==> src/rtl/systolic_pkg.sv <==
// -----------------------------------------------------------------------------
// systolic_pkg
// Shared definitions for the PE-array operand feeder:
//   - DATA_WIDTH_DEF / DIM_DEF : default element width and array dimension
//   - state_e                  : feeder sequencing states
//   - flush_cycles()           : cycles needed to drain the skewed wavefront
//   - FLUSH_CYCLES             : flush_cycles() evaluated for DIM_DEF
// No ports (package).
// -----------------------------------------------------------------------------
package systolic_pkg;

   localparam int DATA_WIDTH_DEF = 8;
   localparam int DIM_DEF        = 4;

   typedef enum logic [2:0] {
      IDLE   = 3'd0,
      STREAM = 3'd1,
      FLUSH  = 3'd2,
      HOLD   = 3'd3,
      CLEAR  = 3'd4
   } state_e;

   // The last operand needs DIM-1 skew cycles plus DIM-1 hops to reach
   // PE(DIM-1, DIM-1), plus one edge for that PE to accumulate it.
   function automatic int flush_cycles(input int dim);
      return 2 * dim - 1;
   endfunction

   localparam int FLUSH_CYCLES = flush_cycles(DIM_DEF);

endpackage

==> src/rtl/skew_lane.sv <==
// -----------------------------------------------------------------------------
// skew_lane
// DEPTH-stage register chain used to delay one operand lane.
// Ports:
//   clk_i   : clock
//   rst_ni  : synchronous, active-high reset (clears every stage)
//   d_i     : lane input, captured by stage 1
//   q_o     : output of the last stage (registered)
// -----------------------------------------------------------------------------
module skew_lane #(
   parameter int DATA_WIDTH = 8,
   parameter int DEPTH      = 1
) (
   input  logic                  clk_i,
   input  logic                  rst_ni,
   input  logic [DATA_WIDTH-1:0] d_i,
   output logic [DATA_WIDTH-1:0] q_o
);

   logic [DATA_WIDTH-1:0] stage_q [DEPTH];

   always_ff @(posedge clk_i) begin
      if (rst_ni) begin
         for (int s = 0; s < DEPTH; s++) begin
            stage_q[s] <= '0;
         end
      end else begin
         stage_q[0] <= d_i;
         for (int s = 1; s < DEPTH; s++) begin
            stage_q[s] <= stage_q[s-1];
         end
      end
   end

   assign q_o = stage_q[DEPTH-1];

endmodule

==> src/rtl/systolic_edge_feeder.sv <==
// -----------------------------------------------------------------------------
// systolic_edge_feeder
// Transmit side of the PE-array operand interface. Accepts one A column and
// one B row per beat and emits them as skewed, zero-filled wavefronts on the
// west and north edges of a DIM x DIM array, then sequences the end of each
// product: FLUSH -> HOLD (res_valid_o) -> CLEAR (one-cycle clr_o) -> IDLE.
//
// Handshake: a beat is accepted on a rising clk_i edge where
// in_valid_i && in_ready_o; in_last_i is only looked at on that beat.
// There is no backpressure toward the array; both edges always advance.
//
// Ports:
//   clk_i, rst_ni          : clock, synchronous active-high reset
//   a_col_i, b_row_i       : DIM lanes of DATA_WIDTH, lane i at [i*DW +: DW]
//   in_valid_i, in_last_i  : beat valid / final k-step of the product
//   in_ready_o             : high in IDLE and STREAM (decoded from state)
//   west_o, north_o        : skewed edge operands (registered)
//   clr_o                  : one-cycle clear pulse to all PEs (registered)
//   res_valid_o            : array results are final (registered)
//   res_ack_i              : consumer captured the results (used in HOLD only)
//   busy_o                 : state != IDLE (decoded from state)
//   k_cnt_o                : accepted-beat count, saturating; only present
//                            when FEEDER_KCNT_EN is defined
// -----------------------------------------------------------------------------
module systolic_edge_feeder
   import systolic_pkg::*;
#(
   parameter int DATA_WIDTH = DATA_WIDTH_DEF,
   parameter int DIM        = DIM_DEF,
   parameter int KCNT_WIDTH = 16
) (
   input  logic                      clk_i,
   input  logic                      rst_ni,
   input  logic [DIM*DATA_WIDTH-1:0] a_col_i,
   input  logic [DIM*DATA_WIDTH-1:0] b_row_i,
   input  logic                      in_valid_i,
   input  logic                      in_last_i,
   output logic                      in_ready_o,
   output logic [DIM*DATA_WIDTH-1:0] west_o,
   output logic [DIM*DATA_WIDTH-1:0] north_o,
   output logic                      clr_o,
   output logic                      res_valid_o,
   input  logic                      res_ack_i,
   output logic                      busy_o
`ifdef FEEDER_KCNT_EN
   ,
   output logic [KCNT_WIDTH-1:0]     k_cnt_o
`endif
);

   localparam int FC = flush_cycles(DIM);
   localparam int CW = $clog2(FC + 1);

   if (DIM < 2) begin : g_bad_dim
      $error("systolic_edge_feeder: DIM must be >= 2");
   end
   if (KCNT_WIDTH < 1) begin : g_bad_kcnt
      $error("systolic_edge_feeder: KCNT_WIDTH must be >= 1");
   end

   state_e          state_q, state_d;
   logic [CW-1:0]   flush_cnt_q, flush_cnt_d;
   logic            res_valid_q, clr_q;
   logic            accept;
   logic [DIM*DATA_WIDTH-1:0] a_inj, b_inj;

   assign in_ready_o = (state_q == IDLE) || (state_q == STREAM);
   assign busy_o     = (state_q != IDLE);
   assign accept     = in_valid_i && in_ready_o;

   // Non-accept cycles inject zeros: 0*x contributes nothing to the PEs.
   assign a_inj = accept ? a_col_i : '0;
   assign b_inj = accept ? b_row_i : '0;

   for (genvar i = 0; i < DIM; i++) begin : g_lane
      skew_lane #(
         .DATA_WIDTH (DATA_WIDTH),
         .DEPTH      (i + 1)
      ) u_west (
         .clk_i  (clk_i),
         .rst_ni (rst_ni),
         .d_i    (a_inj[i*DATA_WIDTH +: DATA_WIDTH]),
         .q_o    (west_o[i*DATA_WIDTH +: DATA_WIDTH])
      );
      skew_lane #(
         .DATA_WIDTH (DATA_WIDTH),
         .DEPTH      (i + 1)
      ) u_north (
         .clk_i  (clk_i),
         .rst_ni (rst_ni),
         .d_i    (b_inj[i*DATA_WIDTH +: DATA_WIDTH]),
         .q_o    (north_o[i*DATA_WIDTH +: DATA_WIDTH])
      );
   end

   always_comb begin
      state_d     = state_q;
      flush_cnt_d = flush_cnt_q;
      case (state_q)
         IDLE, STREAM: begin
            if (accept) begin
               if (in_last_i) begin
                  state_d     = FLUSH;
                  flush_cnt_d = CW'(FC);
               end else begin
                  state_d = STREAM;
               end
            end
         end
         FLUSH: begin
            // Leave when the counter reaches zero, so FLUSH spans FC cycles.
            flush_cnt_d = flush_cnt_q - 1'b1;
            if (flush_cnt_q == CW'(1)) begin
               state_d = HOLD;
            end
         end
         HOLD: begin
            if (res_ack_i) begin
               state_d = CLEAR;
            end
         end
         CLEAR: begin
            state_d = IDLE;
         end
         default: begin
            state_d = IDLE;
         end
      endcase
   end

   // res_valid_o / clr_o are registered copies of the next-state decode so
   // they line up with the state register and can never overlap.
   always_ff @(posedge clk_i) begin
      if (rst_ni) begin
         state_q     <= IDLE;
         flush_cnt_q <= '0;
         res_valid_q <= 1'b0;
         clr_q       <= 1'b0;
      end else begin
         state_q     <= state_d;
         flush_cnt_q <= flush_cnt_d;
         res_valid_q <= (state_d == HOLD);
         clr_q       <= (state_d == CLEAR);
      end
   end

   assign res_valid_o = res_valid_q;
   assign clr_o       = clr_q;

`ifdef FEEDER_KCNT_EN
   logic [KCNT_WIDTH-1:0] k_cnt_q, k_cnt_d;

   always_comb begin
      k_cnt_d = k_cnt_q;
      if (state_q == CLEAR) begin
         k_cnt_d = '0;
      end else if (accept && (k_cnt_q != '1)) begin
         k_cnt_d = k_cnt_q + 1'b1;
      end
   end

   always_ff @(posedge clk_i) begin
      if (rst_ni) begin
         k_cnt_q <= '0;
      end else begin
         k_cnt_q <= k_cnt_d;
      end
   end

   assign k_cnt_o = k_cnt_q;
`endif

endmodule

==> config.mk <==
export PLATFORM = asap7
export DESIGN_NAME = systolic_edge_feeder
export DESIGN_NICKNAME = d
export VERILOG_FILES = /design/src/rtl/systolic_pkg.sv /design/src/rtl/skew_lane.sv /design/src/rtl/systolic_edge_feeder.sv
export SDC_FILE = /design/constraint.sdc
export NUM_CORES = 1
export LEC_CHECK = 0
export ABC_AREA = 1
export BUFFER_PORTS_ARGS = -buffer_cell BUFx2_ASAP7_75t_R
export CORE_MARGIN = 1
export CORE_UTILIZATION = 56
export CORNER = TC
export CTS_BUF_LIST = BUFx4_ASAP7_75t_R BUFx8_ASAP7_75t_R
export DETAILED_ROUTE_END_ITERATION = 6
export GPL_TIMING_DRIVEN = 0
export PLACE_DENSITY = 0.8
export SETUP_SLACK_MARGIN = 5.0
export SKIP_CTS_REPAIR_TIMING = 1
export SYNTH_ARGS = -nofsm -noshare
export SYNTH_HDL_FRONTEND = slang
export SYNTH_SLANG_ARGS = --single-unit
export TNS_END_PERCENT = 5
==> constraint.sdc <==
# times in ps, capacitances in fF
create_clock -name clk_i -period 260 [get_ports clk_i]
set_input_delay 13 -clock clk_i [delete_from_list [all_inputs] [get_ports clk_i]]
set_output_delay 13 -clock clk_i [all_outputs]
set_load 3 [all_outputs]
# Word level (Yosys, flattened, before mapping)
# Memories as Yosys holds them, arrays and structs flattened.
# Cells that the tools add are included.
# classes
add_sub_neg	1
reduce_logical	9
n_lt_le_gt_ge	0
muxes	35
mul	0
bitwise	18
shift	0
n_eq_ne	8
div	0
# op_table
cell	count
8-bit 2-to-1 mux	20
32-bit 2-to-1 mux	2
1-bit bitwise OR	18
8-bit OR reduction	2
3-bit 2-to-1 mux	5
3-bit by 2-bit == test with 1-bit output, second input constant	3
3-bit case mux with 3 select lines	1
3-bit by 1-bit == test with 1-bit output, second input constant	2
3-bit case mux with 2 select lines	1
1-bit 2-to-1 mux	5
2-bit inequality test, second input constant	2
3-bit == test, second input constant	1
3-bit logical NOT	1
3-bit AND reduction	1
3-bit nonzero test	1
3-bit by 1-bit subtractor with 3-bit output, second input constant	1
2-bit 2-to-1 mux	1
2-bit nonzero test	1
2-bit OR reduction	1
1-bit logical AND	1
1-bit logical OR	1
# word_totals
output_inout_bits	68
inputBits	69
romBits	0
latch_bits	0
wordCells	83
ram_bits	160
reg_bits	8
n_memories	8
# mem_list
name	words	width	read_ports	rd_clocked_by_memory_dff	wr	line	source
g_lane[3].u_north.stage_q	4	8	4	0	4	skew_lane.sv:20	logic [DATA_WIDTH-1:0] stage_q [DEPTH];
g_lane[3].u_west.stage_q	4	8	4	0	4	skew_lane.sv:20	
g_lane[2].u_north.stage_q	3	8	3	0	3	skew_lane.sv:20	
g_lane[2].u_west.stage_q	3	8	3	0	3	skew_lane.sv:20	
g_lane[1].u_north.stage_q	2	8	2	0	2	skew_lane.sv:20	
g_lane[1].u_west.stage_q	2	8	2	0	2	skew_lane.sv:20	
+2 memories	--	--	--	--	--	--	

# Logic depth before layout (Yosys ltp)
# Gate-level depths: netlist (run 1).
# depth
depth_word	6
mapped_depth	5
depth_no_buf	5

# Hierarchy
# Synthesis (run 1) repeated with hierarchy kept, for this count alone.
# unflattened
cells_unflattened	624
area_unflattened_um2	99.596
# by_module_without_submodules
mod	seq_area_each_um2	cells_each	n_inst	area_per_inst_um2
skew_lane at g_lane[3].u_north ...	9.331	84	2	15.630
skew_lane at g_lane[2].u_north ...	6.998	75	2	12.335
systolic_edge_feeder	2.041	124	1	18.065
skew_lane at g_lane[1].u_north ...	4.666	58	2	8.340
skew_lane at g_lane[0].u_north ...	2.333	33	2	4.461

# Worst setup path after synthesis (run 1)
# OpenSTA, ideal clock, no wires.
# synth_path
path_kind	reg2reg
startpoint	register clr_o (netlist name)
endpoint	memory g_lane[2].u_north.stage_q[0][6]
arrival_ps	174.3
n_path_buf	2
stages_incl_launch_ff	6
setup_ps	20.5
required_time_ps	239.5
synth_period_minus_slack_ps	194.8
slack_ps	65.2
cell_sequence	DFFHQNx1 > NAND2x2 > INVx4 > BUFx12f > BUFx12f > AND4x2
# synth_rtl
element	line
to (decl)	skew_lane.sv:20

==> results of run 1 <==
state kept, by name (all words and copies together), names as in the netlist:
| name | flops |
|---|---|
| flush_cnt_q | 3 |
| g_lane.u_north.stage_q | 80 |
| res_valid_o | 1 |
| state_q | 2 |
| g_lane.u_west.stage_q | 80 |
| clr_o | 1 |
worst max-delay path by stage:
stage	from	end
finish	clr_o	busy_o
CTS	clr_o	busy_o
global placement	clr_o	busy_o
floorplan	clr_o	g_lane[2].u_north.stage_q[0][6]
global route	clr_o	busy_o
detailed placement	clr_o	busy_o
worst max-delay path, stage by stage, from the launching register on:
cell and delay [ps]:
DFFHQNx2 71, NAND2x2 24, INVx4 12, BUFx12f 19, NAND2x2 11, BUFx6f 21
per-layer routing:
layer | share of wire, % | track usage [%] | vias to the layer above | wire [microns]
M7 | 0 | 0 | - | 0
M6 | 0 | 0 | 0 | 0
M2 | 30 | 13.4 | 2578 | 435
M5 | 5.9 | 4.45 | 0 | 85
M4 | 10 | 5.04 | 106 | 148
M1 | - | - | 2132 | -
M3 | 54 | 16.0 | 321 | 777
cell usage after synthesis (2+ instances only):
| cell type | count |
|---|---|
| NOR3x1 | 4 |
| AO21x1 | 2 |
| DFFHQNx1 | 167 |
| BUFx2 | 53 |
| AND4x1 | 26 |
| INVx1 | 71 |
| BUFx3 | 6 |
| XOR2x2 | 2 |
| AND4x2 | 38 |
| NAND2x1 | 4 |
| BUFx12f | 5 |
| AOI21x1 | 2 |
| NAND3x1 | 2 |
| NOR2x1 | 104 |
cells by family after synthesis:
family                    after synthesis  synth area share, %
DFF                                   167                 63.6
xor gates and xnor gates                2                0.419
buffers and inverters                 138                 11.8
AOI/OAI and AO/OA                       6                0.818
and+or+nand+nor                       182                 23.4
power groups by stage:
stage,logic [W],clock network (W),registers [W]
detailed placement,0.000126,0,0.000829
finish,0.000168,0.000574,0.000803
global route,0.000174,0.000598,0.000803
CTS,0.000126,0.000575,0.000803
global placement,0.000124,0,0.000828
floorplan,0.0000891,0,0.000828
layout make-up:
| cell class | instances | area share, % |
|---|---|---|
| repair buffers | 297 | 20.7 |
| plain buffers | 63 | 5.16 |
| inverters | 74 | 3.15 |
| well taps | 86 | 2.38 |
| clock buffers | 26 | 3.97 |
| clock inverters | 6 | 0.456 |
| flip-flops and latches | 167 | 46.2 |
| multi-input cells | 190 | 18.0 |
per-stage QoR:
step                util, %  setup slack [ps]  setup TNS [ps]  instance area [sq um]  hold WS [ps]
floorplan                 -              65.2               0                   76.6          16.6
global placement       65.7              47.6               0                   89.0          33.9
detailed placement     65.7              46.0               0                   89.0          34.0
CTS                    69.2             -39.6           -62.0                   93.7         -50.5
global route           77.9            -0.760          -0.760                    105         -51.4
finish                 77.9              9.73               0                    105         -45.8
==> flow_summary.json, run 1 <==
{
  "required_ps": 247,
  "timing.rr.start": "clr_o",
  "worstSetupStartpointType": "flip-flop",
  "drc": 0,
  "totalPowerFinal_w": 0.00155,
  "ioPinCount": 137,
  "diodes": 0,
  "synth_cell_type_count": 23,
  "io_buffers": 136,
  "hold_start": "a_col_i[27]",
  "finalCritPeriodShare_pct": 96.3,
  "sw_frac_of_total_pct": 22.6,
  "critical_path.max_fanout": 6,
  "reg2reg_slack_ps": 22,
  "grt_pass1_vias": 4315,
  "whs_endpoint": "g_lane[3].u_west.stage_q[0][3]",
  "dp_cells": 717,
  "multi_input_area_sq_um": 18.9,
  "outcome": "finished, violations left",
  "drt-initial-drc-count": 133,
  "synth_warnings": 3,
  "tritoncts": "done",
  "pwr-share-comb_pct": 10.9,
  "core_region_area_sq_um": 135,
  "ys.flop_type": "DFFHQNx1",
  "h-tree-depth": 4,
  "final_common_cell": "BUFx2",
  "whs_ps": -45.8,
  "fin_cells": 909,
  "p_per_area_nw_per_um2": 14700,
  "p_seq_share_pct": 52.0,
  "wl_per_cell_microns": 1.59,
  "via_per_inst": 5.65,
  "async_flop_share_pct": 0,
  "mostFrequentLayoutCells": "BUFx2 (341), DFFHQNx1 (166), NOR2x1 (104)",
  "grt_pass1_wl_mm": 1.88,
  "place.gp.congestion": 0.555,
  "nets": 879,
  "synth_fp_nets": 564,
  "hold_depth": 2,
  "finalHoldViolations": 19,
  "skew_ps": 4.39,
  "violations": "hold timing",
  "setup_viol": 0,
  "synth_top_area_share_pct": 63.6,
  "ir_drop_mv": 6.45,
  "die_h_microns": 13.7,
  "pwr-share-clk_pct": 37.2,
  "switchingPower_w": 0.000349,
  "crit_type": "flip-flop to output port",
  "wl_mm": 1.45,
  "ant_nets": 0,
  "worstHoldPathType": "input pin to flip-flop",
  "syn_inst": 495,
  "worstMarginPinSlew_ps": 62.8,
  "dieArea_sq_um": 188,
  "initial_utilization_pct": 56.6,
  "reg2regPathDepth": 7,
  "path_clk_slew_ps": 18,
  "syn_to_final_growth_pct": 37.6,
  "cts_root_buffer": "BUFx4",
  "drive_above_1_share_pct": 53.5,
  "maxCapViolCount": 0,
  "r2r-end": "g_lane[2].u_north.stage_q[0][2]",
  "slew_headroom_pct": 80.4,
  "synth_area_sq_um": 76.6,
  "avgSynthCellArea_sq_um": 0.155,
  "ys_ff_latch": 167,
  "crit_path_end_kind": "output port",
  "track_usage_pct": 7.88,
  "netlist.top_cell.by_area": "DFFHQNx1",
  "numClockSinks": 167,
  "dr.pass1.iters": 4,
  "numCtsBuffers": 17,
  "seq_area_frac_synth_pct": 63.6,
  "min_period_ps": 250,
  "grt_overflow": 0,
  "grt_max_degree": 17,
  "rows": 43,
  "vias": 5137,
  "place_hpwl_microns": 886,
  "seq_area_sq_um": 48.7,
  "fmax_mhz": 4000,
  "fill_cells": 532,
  "cts_buffer_depth": 2,
  "slew_violations": 0,
  "intPower_w": 0.00120,
  "rsz0062_at_grt": "yes",
  "leakage_nw": 95.9,
  "yosys-top-cells-area": "DFFHQNx1 (64%), NOR2x1 (12%), AND4x2 (5.8%)",
  "die_x_microns": 13.7,
  "arrival_ps": 237,
  "clock_latency_ps": 77
}
Note: power is estimated with default switching activity, not from simulation.
==> run 2: changes to the inputs <==
Settings changed: CELL_PAD_IN_SITES_DETAIL_PLACEMENT from default to 1, CELL_PAD_IN_SITES_GLOBAL_PLACEMENT from default to 2, CORE_UTILIZATION 56 to 37, PLACE_DENSITY 0.8 to 0.79.
==> flow_summary.json, run 2 (same netlist as run 1, synthesis figures left out) <==
{
  "cpPeakStageDelay_ps": 71,
  "worstMarginPinSlew_ps": 64.2,
  "slew_headroom_pct": 79.9,
  "via_per_inst": 5.33,
  "initial_utilization_pct": 38.1,
  "cpMostUsedCell": "NAND2x2",
  "cp-startpoint": "clr_o",
  "drt-initial-drc-count": 81,
  "path_clk_slew_ps": 21,
  "rsz0062_at_grt": "yes",
  "fmax_mhz": 3940,
  "min_period_ps": 254,
  "place.gp.congestion": 0.526,
  "mostFrequentLayoutCells": "BUFx2 (345), DFFHQNx1 (166), NOR2x1 (104)",
  "drc": 0,
  "p_per_area_nw_per_um2": 14500,
  "wl_per_cell_microns": 1.68,
  "hold_depth": 2,
  "finalHoldViolations": 23,
  "setup_viol": 0,
  "wl_mm": 1.56,
  "vias": 4967,
  "drive_above_1_share_pct": 53.7,
  "syn_to_final_growth_pct": 41.1,
  "clock_latency_ps": 79,
  "fill_cells": 1390,
  "arrival_ps": 241,
  "diodes": 0,
  "top_regs": "g_lane.u_north.stage_q: 80 flops, g_lane.u_west.stage_q: 80 flops, flush_cnt_q: 3 flops",
  "tritoncts": "done",
  "required_ps": 247,
  "grt_pass1_vias": 4399,
  "die_x_microns": 16.4,
  "seq_area_sq_um": 48.7,
  "worstHoldPathType": "input pin to flip-flop",
  "slew_violations": 0,
  "dr.pass1.iters": 2,
  "hold_start": "a_col_i[21]",
  "outcome": "finished, violations left",
  "cp_slowest_cell": "DFFHQNx2",
  "maxCapViolCount": 0,
  "core_region_area_sq_um": 201,
  "io_buffers": 136,
  "finalCritPeriodShare_pct": 97.5,
  "crit_path_end_kind": "output port",
  "crit_path_cell_trace": "NAND2x2, INVx4, BUFx12f, NAND2x2, BUFx6f",
  "dieArea_sq_um": 269,
  "ioPinCount": 137,
  "dp_cells": 735,
  "track_usage_pct": 6.15,
  "fin_cells": 932,
  "nets": 884,
  "timing.rr.start": "clr_o",
  "grt_pass1_wl_mm": 2.05,
  "ir_drop_mv": 5.55,
  "whs_ps": -48.3,
  "cts_buffer_depth": 2,
  "worstSetupStartpointType": "flip-flop",
  "die_h_microns": 16.4,
  "numCtsBuffers": 17,
  "place_hpwl_microns": 999,
  "numClockSinks": 167,
  "crit_type": "flip-flop to output port",
  "final_common_cell": "BUFx2",
  "grt_max_degree": 19,
  "grt_overflow": 0,
  "h-tree-depth": 4,
  "skew_ps": 5.69,
  "leakage_nw": 96.4,
  "critical_path.max_fanout": 8,
  "rows": 52,
  "cts_root_buffer": "BUFx4",
  "multi_input_area_sq_um": 18.9,
  "totalPowerFinal_w": 0.00156,
  "reg2regPathDepth": 7,
  "ant_nets": 0,
  "violations": "hold timing"
}
## run 2: cell count changes in the layout (fill, tap and decap cells not counted)
| cell | delta |
|---|---|
| BUFx8 | -5 |
| BUFx3 | +2 |
| CKINVDCx5p33 | +3 |
| INVx8 | +2 |
| CKINVDCx6p67 | +3 |
| INVx4 | -1 |
| CKINVDCx8 | +1 |
| INVx3 | -2 |
| CKINVDCx9p33 | +1 |
| BUFx4 | -5 |
| BUFx2 | +4 |
| INVx5 | +2 |
## run 2: critical path: cells and delay by family, from the launching register on
family                 cells  cell delay [ps]
buffers and inverters      3               51
DFF                        1               71
and+or+nand+nor            2               36
## run 2: cell type report
type	count	share of cell area, %
plain buffers	63	5.03
clock buffers	17	2.69
inverters	74	3.08
well taps	104	2.81
flip-flops and latches	167	45.1
clock inverters	15	3.22
multi-input cells	190	17.5
repair buffers	302	20.6
## run 2: worst paths after layout
check                                         end  slack (ps)
setup / recovery                           busy_o           6
hold / removal     g_lane[2].u_west.stage_q[0][5]         -48
hold reg to reg   g_lane[3].u_north.stage_q[1][5]          44
setup reg to reg   g_lane[2].u_west.stage_q[0][6]          28
## run 2: power breakdown
part / switching [W] / leakage (nW) / internal, W
logic: 0.0000774 / 53.0 / 0.0000915
clock network: 0.000336 / 6.30 / 0.000258
registers: 0.0000118 / 37.1 / 0.000787
total: 0.000426 / 96.4 / 0.00114
## run 2: metal layers
metal / wire length [microns] / track usage, % / vias up
M7: 0 / 0 / -
M6: 0 / 0 / 0
M5: 89 / 3.29 / 0
M4: 138 / 3.73 / 97
M3: 776 / 11.9 / 218
M2: 559 / 11.4 / 2510
M1: - / - / 2142
## run 2: per-stage QoR
step	setup TNS [ps]	instance area [sq um]	hold slack [ps]	utilization (%)	setup slack [ps]
2_1_floorplan	0	76.6	16.6	-	65.2
3_3_place_gp	0	89.6	33.7	44.6	47.2
3_5_place_dp	0	89.6	34.1	44.6	45.7
4_1_cts	-75.4	95.9	-53.9	47.8	-44.0
5_1_grt	-3.13	108	-53.4	53.8	-3.13
6_report	0	108	-48.3	53.8	6.48
==> run 3: changes to the inputs <==
Settings changed: SETUP_SLACK_MARGIN 5.0 to 50.0.
==> flow_summary.json, run 3 (same netlist as run 1, synthesis figures left out) <==
{
  "cts_buffer_depth": 2,
  "switchingPower_w": 0.000425,
  "crit_path_cell_trace": "NAND2x2, INVx4, BUFx12f, BUFx12f, NAND2x2, BUFx6f",
  "worstMarginPinSlew_ps": 65.2,
  "crit_type": "flip-flop to output port",
  "wl_per_cell_microns": 1.65,
  "ioPinCount": 137,
  "skew_ps": 6.38,
  "grt_pass1_wl_mm": 2.05,
  "rsz0062_at_grt": "yes",
  "diodes": 0,
  "core_region_area_sq_um": 201,
  "via_per_inst": 5.36,
  "r2r-end": "g_lane[0].u_west.stage_q[0][2]",
  "cpPeakStageDelay_ps": 72,
  "critPathBufInv": 4,
  "nets": 884,
  "sw_frac_of_total_pct": 27.1,
  "grt_overflow": 0,
  "path_clk_slew_ps": 23,
  "die_x_microns": 16.4,
  "pwr-share-clk_pct": 37.9,
  "drt-initial-drc-count": 93,
  "cp-endpoint": "busy_o",
  "tritoncts": "done",
  "worstSetupStartpointType": "flip-flop",
  "h-tree-depth": 4,
  "drive_above_1_share_pct": 53.7,
  "fin_area_sq_um": 108,
  "clock_latency_ps": 80,
  "reg2reg_slack_ps": 48,
  "grt_max_degree": 19,
  "finalHoldViolations": 51,
  "ir_drop_mv": 5.50,
  "outcome": "finished, violations left",
  "worstHoldPathType": "input pin to flip-flop",
  "grt_pass1_vias": 4399,
  "dpl_cell_area_sq_um": 89.6,
  "finalCritPeriodShare_pct": 106,
  "p_seq_share_pct": 51.0,
  "leakage_nw": 95.3,
  "reg2regPathDepth": 6,
  "dieArea_sq_um": 269,
  "die_h_microns": 16.4,
  "required_ps": 247,
  "cp-startpoint": "clr_o",
  "initial_utilization_pct": 38.1,
  "wl_mm": 1.54,
  "track_usage_pct": 6.15,
  "slew_violations": 0,
  "numClockSinks": 167,
  "violations": "hold timing, setup timing",
  "whs_ps": -18.0,
  "setup_ws_ps": -14.6,
  "hold_start": "b_row_i[11]",
  "cp_slowest_cell": "DFFHQNx2",
  "timing.rr.start": "clr_o",
  "final_common_cell": "BUFx2",
  "io_buffers": 136,
  "cts_root_buffer": "BUFx4",
  "crit_path_end_kind": "output port",
  "maxCapViolCount": 0,
  "ant_nets": 0,
  "drc": 0,
  "arrival_ps": 262,
  "p_per_area_nw_per_um2": 14500,
  "mostFrequentLayoutCells": "BUFx2 (344), DFFHQNx1 (166), NOR2x1 (104)",
  "critical_path.max_fanout": 8,
  "place_ws_ps": 45.7,
  "min_period_ps": 275,
  "fill_cells": 1408,
  "worst-path-stages": 6,
  "intPower_w": 0.00114,
  "pwr-share-comb_pct": 11.0,
  "vias": 4996,
  "fin_util_pct": 53.9,
  "numCtsBuffers": 17,
  "slew_headroom_pct": 79.6,
  "syn_to_final_growth_pct": 41.3,
  "fmax_mhz": 3640,
  "place.gp.congestion": 0.526,
  "rows": 52,
  "dr.pass1.iters": 2,
  "top_regs": "g_lane.u_north.stage_q: 80 flops, g_lane.u_west.stage_q: 80 flops, flush_cnt_q: 3 flops",
  "setup_viol": 2,
  "cpLargestDelayFamily": "flip-flops",
  "place_hpwl_microns": 999
}
==> run 3: cell type report <==
| cell class | count | area [sq um] | area share, % |
|---|---|---|---|
| Buffer | 64 | 5.70 | 5.27 |
| Clock inverter | 15 | 3.48 | 3.22 |
| Inverter | 74 | 3.32 | 3.07 |
| Sequential cell | 167 | 48.7 | 45.0 |
| Tap cell | 104 | 3.03 | 2.80 |
| Timing Repair Buffer | 301 | 22.1 | 20.5 |
| Clock buffer | 17 | 2.90 | 2.68 |
| Multi-Input combinational cell | 190 | 18.9 | 17.5 |
==> run 3: power groups by stage <==
stage	clock, W	sequential [W]	combinational (W)
2_1_floorplan	0	0.000828	0.0000891
3_3_place_gp	0	0.000828	0.000125
3_5_place_dp	0	0.000829	0.000126
4_1_cts	0.000602	0.000799	0.000127
5_1_grt	0.000623	0.000799	0.000180
6_report	0.000593	0.000799	0.000172
==> run 3: layer usage <==
| metal | wire, microns | track usage, % |
|---|---|---|
| M2 | 532 | 11.4 |
| M3 | 773 | 11.9 |
| M4 | 136 | 3.73 |
| M5 | 93 | 3.29 |
| M6 | 0 | 0 |
| M7 | 0 | 0 |
==> run 3: how the worst min path moves through the flow <==
| stage | slack [ps] | end | cells past startpoint |
|---|---|---|---|
| 6_report | -18 | g_lane[1].u_north.stage_q[0][3] | 4 |
| 3_5_place_dp | 34 | g_lane[0].u_north.stage_q[0][3] | 2 |
| 4_1_cts | -54 | g_lane[0].u_north.stage_q[0][3] | 2 |
| 2_1_floorplan | 17 | g_lane[3].u_north.stage_q[0][0] | 1 |
| 3_3_place_gp | 34 | g_lane[0].u_north.stage_q[0][1] | 2 |
| 5_1_grt | -22 | g_lane[1].u_north.stage_q[0][5] | 4 |
==> run 3: through the flow <==
stage,setup TNS [ps],std cells,total power [W]
final,-21.2,932,0.00156
after detailed placement,0,735,0.000955
after global routing,-46.3,932,0.00160
after floorplan,0,495,0.000917
after CTS,-75.4,767,0.00153
after global placement,0,735,0.000953
==> run 3: worst register-to-register path: cells and delay by family (launching register included) <==
family,cells,stage delay (ps)
AND/OR/NAND/NOR,2,52
buffers and inverters,4,76
flip-flops,1,68
